<file path="config.mk">
export PLATFORM = asap7
export DESIGN_NAME = keypad_scanner
export DESIGN_NICKNAME = d
export VERILOG_FILES = /design/src/rtl/keypad_scanner.sv
export SDC_FILE = /design/constraint.sdc
export NUM_CORES = 1
export LEC_CHECK = 0
export BUFFER_PORTS_ARGS = -buffer_cell BUFx2_ASAP7_75t_R
export CORE_MARGIN = 1.2
export CORE_UTILIZATION = 40
export CORNER = TC
export DETAILED_ROUTE_END_ITERATION = 10
export GPL_TIMING_DRIVEN = 0
export SLEW_MARGIN = 0
export SYNTH_ARGS = -nofsm -noshare
export SYNTH_HDL_FRONTEND = slang
export SYNTH_SLANG_ARGS = --single-unit
</file>
<file path="constraint.sdc">
# times in ps, capacitances in fF
create_clock -name clk -period 470 [get_ports clk]
set_input_delay 94 -clock clk [delete_from_list [all_inputs] [get_ports clk]]
set_output_delay 94 -clock clk [all_outputs]
set_load 5 [all_outputs]
</file>
<file path="src/rtl/keypad_scanner.sv">
// keypad_scanner
//   Matrix-keypad scanner. Drives one row low at a time, samples the
//   active-low column lines, debounces whole scan frames and reports
//   press/release events with a key code and a 7-segment image.
//
// Ports
//   clk          system clock
//   rst_n        asynchronous active-low reset
//   column       column lines, active-low (0 = contact closed on driven row)
//   row          row drive, exactly one bit low
//   key_code     index of the last accepted key, r*COLS + c
//   key_valid    one-cycle pulse on an accepted press
//   key_release  one-cycle pulse on an accepted release
//   key_held     high while the accepted state is a single pressed key
//   multi_key    high while the accepted state is two or more keys
//   display      segments {a,b,c,d,e,f,g}, active-high
//   common       display common, tied low
module keypad_scanner #(
    parameter int ROWS     = 4,
    parameter int COLS     = 3,
    parameter int CLK_DIV  = 50,
    parameter int DEBOUNCE = 4,
    parameter int KEY_W    = $clog2(ROWS*COLS)
) (
    input  logic             clk,
    input  logic             rst_n,
    input  logic [COLS-1:0]  column,
    output logic [ROWS-1:0]  row,
    output logic [KEY_W-1:0] key_code,
    output logic             key_valid,
    output logic             key_release,
    output logic             key_held,
    output logic             multi_key,
    output logic [6:0]       display,
    output logic             common
);
    localparam int TW = $clog2(CLK_DIV);
    localparam int RW = $clog2(ROWS);
    localparam int CW = $clog2(COLS);

    typedef enum logic [1:0] {K_NONE, K_KEY, K_MULTI} kind_t;
    typedef struct packed {
        kind_t            kind;
        logic [KEY_W-1:0] code;   // zero unless kind == K_KEY, so == compares whole states
    } cand_t;

    localparam cand_t NONE_C = '{kind: K_NONE, code: '0};

    function automatic logic [6:0] seg_image(input logic [KEY_W-1:0] code);
        case (32'(code))
            0:       seg_image = 7'b0110000;  // 1
            1:       seg_image = 7'b1101101;  // 2
            2:       seg_image = 7'b1111001;  // 3
            3:       seg_image = 7'b0110011;  // 4
            4:       seg_image = 7'b1011011;  // 5
            5:       seg_image = 7'b1011111;  // 6
            6:       seg_image = 7'b1110000;  // 7
            7:       seg_image = 7'b1111111;  // 8
            8:       seg_image = 7'b1111011;  // 9
            9:       seg_image = 7'b1001111;  // E
            10:      seg_image = 7'b1111110;  // 0
            11:      seg_image = 7'b1000111;  // F
            default: seg_image = 7'b0000001;
        endcase
    endfunction

    // ---------------- scan engine ----------------
    logic [COLS-1:0]  col_meta, col_sync;
    logic [TW-1:0]    tick_cnt;
    logic [RW-1:0]    r_idx;
    logic [1:0]       acc_cnt;      // closed contacts so far this frame, saturates at 2
    logic [KEY_W-1:0] acc_code;     // first closed contact this frame

    logic             tick, last_row, frame_end;
    logic [1:0]       row_cnt, sum_cnt;
    logic [2:0]       sum_raw;
    logic [CW-1:0]    row_first;
    logic [KEY_W-1:0] row_code, first_code;
    cand_t            cand;

    assign tick      = (tick_cnt == TW'(CLK_DIV - 1));
    assign last_row  = (r_idx == RW'(ROWS - 1));
    assign frame_end = tick && last_row;
    assign row       = ~(ROWS'(1) << r_idx);
    assign common    = 1'b0;

    // Contacts seen on the row being sampled, folded into the frame totals.
    always_comb begin
        // NOTE: every combinational output gets a default first so no latch is inferred.
        row_cnt   = 2'd0;
        row_first = '0;
        for (int c = 0; c < COLS; c++) begin
            if (!col_sync[c]) begin
                if (row_cnt == 2'd0) row_first = CW'(c);
                if (row_cnt != 2'd2) row_cnt = row_cnt + 2'd1;
            end
        end
        row_code   = KEY_W'(32'(r_idx) * COLS + 32'(row_first));
        sum_raw    = {1'b0, acc_cnt} + {1'b0, row_cnt};
        sum_cnt    = (sum_raw > 3'd2) ? 2'd2 : sum_raw[1:0];
        first_code = (acc_cnt != 2'd0) ? acc_code : row_code;

        cand = NONE_C;
        if (sum_cnt == 2'd1) cand = '{kind: K_KEY, code: first_code};
        else if (sum_cnt == 2'd2) cand = '{kind: K_MULTI, code: '0};
    end

    always_ff @(posedge clk or negedge rst_n) begin
        if (!rst_n) begin
            // Synchroniser resets to "no contact" so reset never looks like a press.
            col_meta <= '1;
            col_sync <= '1;
            tick_cnt <= '0;
            r_idx    <= '0;
            acc_cnt  <= '0;
            acc_code <= '0;
        end else begin
            // NOTE: sequential state uses non-blocking assignments so every flop
            // samples pre-edge values regardless of statement order.
            col_meta <= column;
            col_sync <= col_meta;
            tick_cnt <= tick ? '0 : tick_cnt + TW'(1);
            if (tick) begin
                r_idx <= last_row ? '0 : r_idx + RW'(1);
                if (last_row) begin
                    acc_cnt  <= '0;
                    acc_code <= '0;
                end else begin
                    acc_cnt  <= sum_cnt;
                    acc_code <= first_code;
                end
            end
        end
    end

    // ---------------- debounce / accepted-state FSM ----------------
    cand_t            prev_cand, prev_nx;
    cand_t            accepted, acc_nx;
    logic [3:0]       stable_cnt, stable_nx;
    logic [KEY_W-1:0] code_nx;
    logic             valid_nx, release_nx;
    logic [6:0]       display_nx;

    always_comb begin
        prev_nx    = prev_cand;
        acc_nx     = accepted;
        stable_nx  = stable_cnt;
        code_nx    = key_code;
        valid_nx   = 1'b0;
        release_nx = 1'b0;
        display_nx = display;
        if (frame_end) begin
            if (cand == prev_cand) begin
                if (stable_cnt != 4'(DEBOUNCE)) stable_nx = stable_cnt + 4'd1;
            end else begin
                stable_nx = 4'd1;
                prev_nx   = cand;
            end
            if (stable_nx == 4'(DEBOUNCE) && cand != accepted) begin
                acc_nx = cand;
                if (cand.kind == K_KEY) begin
                    valid_nx   = 1'b1;
                    code_nx    = cand.code;
                    display_nx = seg_image(cand.code);
                end else if (accepted.kind == K_KEY) begin
                    release_nx = 1'b1;
                end
            end
        end
    end

    always_ff @(posedge clk or negedge rst_n) begin
        if (!rst_n) begin
            prev_cand   <= NONE_C;
            accepted    <= NONE_C;
            stable_cnt  <= '0;
            key_code    <= '0;
            key_valid   <= 1'b0;
            key_release <= 1'b0;
            display     <= 7'b0000000;
        end else begin
            prev_cand   <= prev_nx;
            accepted    <= acc_nx;
            stable_cnt  <= stable_nx;
            key_code    <= code_nx;
            key_valid   <= valid_nx;
            key_release <= release_nx;
            display     <= display_nx;
        end
    end

    assign key_held  = (accepted.kind == K_KEY);
    assign multi_key = (accepted.kind == K_MULTI);

endmodule

</file>
* Yosys cells after proc, flatten, opt, wreduce, memory -nomap -nowiden *
Memory sizes are Yosys's and may differ from the RTL's. A register that Yosys moved wholly into a read port is not among the register bits.
Index checks and enable logic that the tools add are counted.

word-level totals
  memory bits (read-only) = 112
  word-level logic and storage cells = 76
  memories = 1
  bits of input ports = 5
  register bits after elaboration = 42

operators by class
  bitwise operators = 2
  multipliers = 1
  reductions and logical operators = 9
  multiplexer cells = 27
  magnitude comparators = 1
  shift-type cells = 1
  equality and inequality tests = 13
  $add $sub $neg = 7

memories
  memory            depth  bits a word  read ports  clocked after Yosys merged registers in  write ports  RTL line  source
  (name not given)  16     7            1           1                                        0            50        case (32'(code))

operator list
  kind                                                            number
  2-to-1 mux 4 bit                                                5
  2-to-1 mux 2 bit                                                9
  2-to-1 mux 6 bit                                                3
  2-to-1 mux 1 bit                                                10
  adder 2 x 1 -> 2 bit (second input constant)                    3
  adder 6 x 1 -> 6 bit (second input constant)                    1
  == test 2 x 1 -> 1 bit (second input constant)                  3
  == test 2 bit (second input constant)                           3
  == test 6 bit                                                   1
  == test 6 bit (second input constant)                           1
  != test 6 bit                                                   1
  adder 4 x 1 -> 4 bit (second input constant)                    1
  adder 4 x 2 -> 4 bit                                            1
  == test 4 x 3 -> 1 bit (second input constant)                  1
  logical NOT 2 bit                                               2
  multiplier 2 x 2 -> 4 bit (second input constant)               1
  != test 2 bit (second input constant)                           2
  != test 4 x 3 -> 1 bit (second input constant)                  1
  NOT 4 bit                                                       1
  AND reduction 2 bit                                             2
  left shift 1 x 2 -> 4 bit (first input constant)                1
  adder 2 x 2 -> 3 bit                                            1
  greater-than comparator 3 x 2 -> 1 bit (second input constant)  1
  AND reduction 3 bit                                             1
  4 further kinds                                                 5

* Longest topological paths before layout *
Gate-level depths: netlist of the first run.

  word-level depth = 20
  depth in mapped cells = 11
  mapped depth without buffers = 9

* Worst setup path before layout of the first run *
Ideal clock, no wire load.

  path type = register to register
  start point = register col_sync[0]
  end point = register display[1]
  cell stages (with the launch flop) = 11
  library setup time = 27.3 ps
  path slack = 60.5 ps
  path buffers = 2
  arrival time = 382.3 ps
  cell sequence = DFFASRHQNx1 BUFx2 OR2x2 AND2x2 OR5x1 AO32x1 AO221x1 OR5x1 AO21x2 BUFx6f AOI21x1

between the ends
  cells in the longest elaborated chain, start to end = 19
  elaborated cells between the ends (all ways) = 32
  those cells by class = 4 x add/sub; 1 x order compare; 8 x eq/ne; 15 x mux; 4 x reduce/logical

ends and longest elaborated chain
  what                                                          RTL line  source
  start, declared                                               68        logic [COLS-1:0] col_meta, col_sync;
  start signal, assigned                                        121       col_sync <= col_meta;
  2-to-1 mux 1 bit (*)                                          93        if (!col_sync[c]) begin
  adder 2 x 1 -> 2 bit / != test 2 bit (equally long branches)  95        if (row_cnt != 2'd2) row_cnt = row_cnt + 2'd1;
  2-to-1 mux 2 bit                                              95
  2-to-1 mux 2 bit                                              93
  adder 2 x 1 -> 2 bit / != test 2 bit (equally long branches)  95
  2-to-1 mux 2 bit                                              95
  2-to-1 mux 2 bit                                              93
  adder 2 x 2 -> 3 bit                                          99        sum_raw = {1'b0, acc_cnt} + {1'b0, row_cnt};
  (+3 left out)                                                 --
  2-to-1 mux 6 bit                                              105       else if (sum_cnt == 2'd2) cand = '{kind: K_MULTI, code: '0};
  2-to-1 mux 6 bit (*)                                          104       if (sum_cnt == 2'd1) cand = '{kind: K_KEY, code: first_code};
  == test 6 bit                                                 153       if (cand == prev_cand) begin
  2-to-1 mux 4 bit                                              153
  2-to-1 mux 4 bit                                              152       if (frame_end) begin
  == test 4 x 3 -> 1 bit                                        159       if (stable_nx == 4'(DEBOUNCE) && cand != accepted) begin
  logical AND 1 bit                                             159
  AND reduction 3 bit (no source line)                          --
  end, declared                                                 34        output logic [6:0] display,

Every way passes the cells marked *; elsewhere a longest branch is shown, timed or not. The select of a mux whose other input is x is not followed.
A chain may end at the register's enable or synchronous reset.

* Worst setup path after layout of the first run *
  start point = register col_sync[0]
  end point = register display[6]

Same word-level chain as after synthesis.

==> results.py, run 1 <==
metrics = {
    "setup_path": {
        "cp-start-kind": "flop",
        "timing_worst_setup_path_type": "reg2reg",
        "setup.worst_path.start": "col_sync[0]$_DFF_PN1_",
        "crit_path_end_kind": "flop",
        "arrival_ps": 480,
        "data_required_time_of_the_worst_path_ps": 509,
        "critical_path.reg2reg.startpoint": "col_sync[0]$_DFF_PN1_",
        "critical_path.max_fanout": 10,
    },
    "sta": {
        "timing_max_transition_violations_final": 0,
        "timing.slew.headroom": 0.2936,
        "grt_setup_unrepaired": "false",
        "setup_violations": 0,
        "max_freq_mhz": 2269,
        "layout_worst_path_cycle_share": 0.9376,
        "fin_worst_skew_ps": 4.080,
        "timing_worst_slew_pin_value_ps": 226.0,
        "timing.final.crit_period_ps": 440.7,
        "report.final.hold_viol_count": 0,
        "fin_tns_setup_ps": 0,
    },
    "clocking": {
        "cts_hold_buf": 0,
        "root_buffer": "BUFx4",
        "htree_num_levels": 2,
        "numClockSinks": 49,
        "insertion_delay_ps": 58,
        "clock_tree_from_tritoncts": "done",
        "number_of_buffers_created_by_cts": 5,
        "cts_max_path_buffers": 2,
        "post-cts-setup-buffer-count": 0,
        "post_cts_sizing": 0,
        "clk_transition_reported_paths_ps": 28,
    },
    "floorplan": {
        "floorplan.core_area_um2": 113.7,
        "num_io_pins": 25,
        "floorplan.die_area_um2": 176.2,
        "die_y_um": 13.28,
        "die_x_um": 13.28,
        "placementRows": 39,
        "start_util": 0.4160,
    },
    "power_and_ir_drop": {
        "total_power_divided_by_cell_area_mw_per_mm2": 3383,
        "irDropWorstVdd_mv": 1.027,
        "total_leakage_power_nw": 43.38,
    },
    "synth": {
        "ys_async_sr_fraction": 1.000,
        "synth-seq-cells": 49,
        "synth_area_um2": 47.31,
        "synth-warning-count": 1,
        "synth-seq-area-share": 0.3926,
        "synthesis.area_per_instance_um2": 0.1421,
        "synth_cell_type_count": 42,
        "netlist_instances": 333,
        "ys.flop_type": "DFFASRHQNx1",
    },
    "cells_and_area": {
        "area_growth_syn_to_layout_pct": 15.04,
        "final_cell_count_no_fill": 490,
        "num-fill-cells": 626,
        "final_layout_size_suffix_gt1_frac": 0.2913,
        "finish.net_count": 416,
        "layout_common_cells": "49 x DFFASRHQNx1, 49 x TIEHIx1, 43 x INVx1",
        "antennaDiodeCount": 0,
    },
    "run": {
        "maxCapViolCount": 0,
    },
    "placement": {
        "gp_routability_congestion": 0.5656,
        "numPlacedInstances": 482,
        "total_of_buffers_placed_on_input_and_output_ports": 23,
        "hpwlAfterDp_um": 621.4,
    },
    "detailed_routing": {
        "detail_route.drc_violations": 0,
        "detailedRoute.firstPassIterationCount": 4,
        "ant_nets": 0,
        "vias_per_cell": 6.484,
        "post_dr_wirelength_cell_um": 1.682,
        "vias": 3177,
        "detail_route.wirelength_um": 824,
        "drt_iter0_drc": 71,
    },
    "global_routing": {
        "grt_remaining_overflow": 0,
        "via_count_of_the_first_global_routing_pass": 2932,
        "wire_length_of_the_first_global_routing_pass_um": 1370,
        "grt_util_all_layers": 0.05743,
        "grt_start_max_net_pins": 50,
    },
    "hold_path": {
        "hold_path.startpoint": "column[2]",
        "type_of_the_most_critical_hold_path": "in2reg",
    },
    "run_status": {
        "outcome": "finished clean",
    },
}
==> worst paths after layout <==
path	cells past startpoint	to	slack, ps
min in group asynchronous	1	key_code[2]$_DFFE_PN0P_	79
max in group asynchronous	1	col_meta[0]$_DFF_PN1_	298
max reg2reg	10	display[6]$_DFFE_PN0P_	29
max	10	display[6]$_DFFE_PN0P_	29
min reg2reg	1	col_sync[0]$_DFF_PN1_	45
min	1	col_meta[2]$_DFF_PN1_	33
==> power breakdown <==
part           leakage, nW   total, W  switching, W  internal (W)
Sequential            7.36  0.0000738   0.000000393     0.0000734
Combinational         34.6  0.0000288     0.0000189    0.00000986
Clock                 1.38  0.0000815     0.0000390     0.0000424
==> sequential cells by signal (all words and copies together), names as in the netlist <==
| signal | count |
|---|---|
| acc_cnt | 2 |
| acc_code | 4 |
| accepted | 6 |
| col_meta | 3 |
| col_sync | 3 |
| display | 7 |
| key_code | 4 |
| key_release | 1 |
| key_valid | 1 |
| prev_cand | 6 |
| r_idx | 2 |
| stable_cnt | 4 |
| tick_cnt | 6 |
==> Yosys cell counts, types with 4 or more instances <==
| cell type | number | area, um^2 |
|---|---|---|
| INVx1 | 43 | 1.881 |
| OAI22x1 | 5 | 0.7290 |
| AOI21x1 | 16 | 1.866 |
| DFFASRHQNx1 | 49 | 18.57 |
| AND2x2 | 17 | 1.487 |
| AO211x2 | 5 | 1.166 |
| BUFx2 | 14 | 1.021 |
| AO221x1 | 4 | 0.5832 |
| OA21x2 | 15 | 1.531 |
| AND3x1 | 13 | 1.137 |
| OR3x1 | 14 | 1.225 |
| OR4x1 | 6 | 0.6124 |
| AO21x1 | 23 | 2.012 |
| NAND2x1 | 19 | 1.662 |
| OAI21x1 | 11 | 1.283 |
| XNOR2x2 | 9 | 1.443 |
| NOR2x1 | 9 | 0.7873 |
| AOI211x1 | 9 | 1.575 |
| OR2x2 | 4 | 0.3499 |
| AND4x1 | 6 | 0.6124 |
==> metal layers <==
| metal | vias to the layer above | wire, um | track usage |
|---|---|---|---|
| M2 | 1796 | 348 | 0.1345 |
| M6 | 0 | 0 | 0 |
| M1 | 1261 | - | - |
| M4 | 12 | 41 | 0.01309 |
| M5 | 0 | 12 | 0.01209 |
| M3 | 108 | 422 | 0.1186 |
| M7 | - | 0 | 0 |
==> worst max-delay path: stages (launching register included) <==
cell and delay [ps]:
DFFASRHQNx1 70, BUFx2 39, OR2x2 33, OAI22x1 20, OA21x2 38, AND3x2 44, XNOR2x2 42, OR5x1 56
AO21x2 36, BUFx6f 25, AOI21x1 14
==> metrics by stage <==
stage / setup WS [ps] / instance area, um^2 / util / power [W] / hold WS, ps
2_1_floorplan: 60.47 / 49.41 / - / 0.00009944 / 44.03
3_3_place_gp: 31.50 / 53.36 / 0.4692 / 0.0001049 / 45.95
3_5_place_dp: 28.89 / 53.36 / 0.4692 / 0.0001050 / 45.88
4_1_cts: 30.33 / 54.43 / 0.4786 / 0.0001857 / 31.59
5_1_grt: 16.79 / 54.43 / 0.4786 / 0.0001907 / 29.01
6_report: 29.33 / 54.43 / 0.4786 / 0.0001841 / 32.65
==> final cells by class <==
type,instances,area [um^2],area share
inverters,44,1.939,0.03563
repair buffers,23,1.677,0.03081
clock buffers,8,1.064,0.01956
multi-input cells,215,24.64,0.4527
flip-flops and latches,49,18.57,0.3413
well taps,78,2.274,0.04179
tie cells,50,2.187,0.04018
plain buffers,23,2.070,0.03804
==> logic make-up (layout without fill, tap and decap cells) <==
| logic type | count (synthesis) | count (layout) | share of synthesized area |
|---|---|---|---|
| compound gates | 106 | 106 | 0.2897 |
| xor+xnor | 11 | 11 | 0.03729 |
| fa+ha+maj | 1 | 1 | 0.002773 |
| buf+inv | 67 | 98 | 0.08475 |
| flops | 49 | 49 | 0.3926 |
| other cells | 2 | 50 | 0.001849 |
| simple gates | 97 | 97 | 0.1911 |
Note: power is estimated with default switching activity, not from simulation.
==> inputs of run 2 (changes only) <==
--- a/config.mk
+++ b/config.mk
@@ -11,6 +11,8 @@
 export CORNER = TC
 export DETAILED_ROUTE_END_ITERATION = 10
 export GPL_TIMING_DRIVEN = 0
+export REMOVE_ABC_BUFFERS = 1
+export SKIP_LAST_GASP = 1
 export SLEW_MARGIN = 0
 export SYNTH_ARGS = -nofsm -noshare
 export SYNTH_HDL_FRONTEND = slang
==> results.py, run 2 (same netlist as run 1, synthesis figures left out) <==
metrics = {
    "run_status": {
        "outcome": "finished clean",
    },
    "power_and_ir_drop": {
        "comb_power_share": 0.157,
        "irDropWorstVdd_mv": 1.668,
        "power.switching_fraction": 0.3178,
        "power.share.clock": 0.442,
        "register_share_of_total_power": 0.401,
        "power.net_switching_w": 0.00005872,
        "total_power_divided_by_cell_area_mw_per_mm2": 3388,
        "total_leakage_power_nw": 43.15,
        "power.internal_w": 0.0001260,
    },
    "cells_and_area": {
        "multiInputGateArea_um2": 24.95,
        "final_cell_count_no_fill": 488,
        "layout_common_cells": "49 x DFFASRHQNx1, 49 x TIEHIx1, 43 x INVx1",
        "num-fill-cells": 608,
        "area_growth_syn_to_layout_pct": 15.25,
        "max_flop_register": "display",
        "largest_register_ff_count": 7,
        "antennaDiodeCount": 0,
        "sequential_cell_area_um2": 18.57,
        "finish.net_count": 414,
        "final_layout_size_suffix_gt1_frac": 0.2951,
    },
    "clocking": {
        "insertion_delay_ps": 59,
        "cts_max_path_buffers": 2,
        "clock_tree_from_tritoncts": "done",
        "root_buffer": "BUFx4",
        "htree_num_levels": 2,
        "clk_transition_reported_paths_ps": 27,
        "numClockSinks": 49,
        "number_of_buffers_created_by_cts": 5,
    },
    "global_routing": {
        "via_count_of_the_first_global_routing_pass": 2961,
        "grt_util_all_layers": 0.05977,
        "grt_remaining_overflow": 0,
        "grt_start_max_net_pins": 50,
        "wire_length_of_the_first_global_routing_pass_um": 1423,
    },
    "detailed_routing": {
        "vias": 3211,
        "ant_nets": 0,
        "detail_route.drc_violations": 0,
        "detailedRoute.firstPassIterationCount": 3,
        "m2Wirelength_um": 352,
        "m3_wirelength_um": 426,
        "route.top_layer_used": "M5",
        "routed_length_on_m4_um": 49,
        "post_dr_wirelength_cell_um": 1.734,
        "drt_iter0_drc": 94,
        "vias_per_cell": 6.580,
        "detail_route.wirelength_um": 846,
    },
    "placement": {
        "numPlacedInstances": 459,
        "total_of_buffers_placed_on_input_and_output_ports": 23,
        "hpwlAfterDp_um": 574.3,
        "gp_routability_congestion": 0.5316,
    },
    "floorplan": {
        "floorplan.die_area_um2": 176.2,
        "floorplan.core_area_um2": 113.7,
        "start_util": 0.4160,
        "die_y_um": 13.28,
        "die_x_um": 13.28,
        "placementRows": 39,
        "num_io_pins": 25,
    },
    "setup_path": {
        "timing_worst_setup_path_type": "reg2reg",
        "cp-start-kind": "flop",
        "critical_path.max_fanout": 13,
        "data_required_time_of_the_worst_path_ps": 510,
        "arrival_ps": 497,
        "crit_path_end_kind": "flop",
    },
    "sta": {
        "fin_tns_setup_ps": 0,
        "layout_worst_path_cycle_share": 0.9720,
        "report.final.hold_viol_count": 0,
        "timing_max_transition_violations_final": 0,
        "timing.slew.headroom": 0.2937,
        "fin_worst_skew_ps": 4.588,
        "timing_worst_slew_pin_value_ps": 226.0,
        "timing.final.crit_period_ps": 456.8,
        "max_freq_mhz": 2189,
        "setup_violations": 0,
        "grt_setup_unrepaired": "false",
    },
    "hold_path": {
        "type_of_the_most_critical_hold_path": "in2reg",
    },
    "run": {
        "maxCapViolCount": 0,
    },
}
==> run 2: area by class of cell <==
class                           instances  area share
Inverter                               44     0.03556
Multi-Input combinational cell        216      0.4575
Tap cell                               78     0.04171
Timing Repair Buffer                   43     0.06497
Sequential cell                        49      0.3406
Tie cell                               50     0.04011
Clock buffer                            8     0.01952
==> run 2: per-layer routing <==
layer | GRT usage | vias up
M6 | 0 | 0
M7 | 0 | -
M4 | 0.01264 | 18
M5 | 0.01506 | 0
M2 | 0.1427 | 1821
M3 | 0.1203 | 113
M1 | - | 1259
==> run 2: repair_timing <==
action	in CTS	in global routing
cloned	1	0
pin swaps	1	1
setup buffers	15	5
gates resized for setup	4	0
setup endpoints to repair	23	12
hold buffers	0	0
==> run 2: worst paths after layout <==
path	start	end	slack, ps	depth (start not counted)
setup / recovery	col_sync[2]$_DFF_PN1_	display[6]$_DFFE_PN0P_	13	10
hold / removal	column[0]	col_meta[0]$_DFF_PN1_	32	1
setup reg to reg	col_sync[2]$_DFF_PN1_	display[6]$_DFFE_PN0P_	13	10
hold reg to reg	col_meta[0]$_DFF_PN1_	col_sync[0]$_DFF_PN1_	46	1
max in group asynchronous	rst_n	col_meta[1]$_DFF_PN1_	298	1
min in group asynchronous	rst_n	display[2]$_DFFE_PN0P_	76	1
==> run 2: critical path, stage by stage, from the launching register on <==
cell	delay (ps)
DFFASRHQNx1	75
BUFx3	31
BUFx6f	18
INVx1	16
OR3x1	20
AO221x1	39
AND3x2	44
XNOR2x2	42
OR5x2	81
AO21x2	49
AOI21x1	16
==> run 2: power groups by stage <==
stage | logic, W | clock network [W] | registers [W]
after global routing | 0.0000307 | 0.0000869 | 0.0000741
after floorplan | 0.0000200 | 0 | 0.0000771
after global placement | 0.0000251 | 0 | 0.0000773
final | 0.0000291 | 0.0000816 | 0.0000741
after detailed placement | 0.0000252 | 0 | 0.0000773
after CTS | 0.0000289 | 0.0000832 | 0.0000741
==> run 2: per-stage QoR <==
| stage | setup WS, ps | hold WS, ps | power (W) | cell area (um^2) | utilization |
|---|---|---|---|---|---|
| 4_1_cts | 5.629 | 31.78 | 0.0001861 | 54.09 | 0.4756 |
| 5_1_grt | 0.6342 | 29.13 | 0.0001917 | 54.53 | 0.4795 |
| 3_5_place_dp | -75.80 | 48.23 | 0.0001025 | 51.29 | 0.4510 |
| 2_1_floorplan | -24.05 | 46.63 | 0.00009711 | 47.34 | - |
| 3_3_place_gp | -71.99 | 47.31 | 0.0001024 | 51.29 | 0.4510 |
| 6_report | 13.15 | 32.14 | 0.0001847 | 54.53 | 0.4795 |
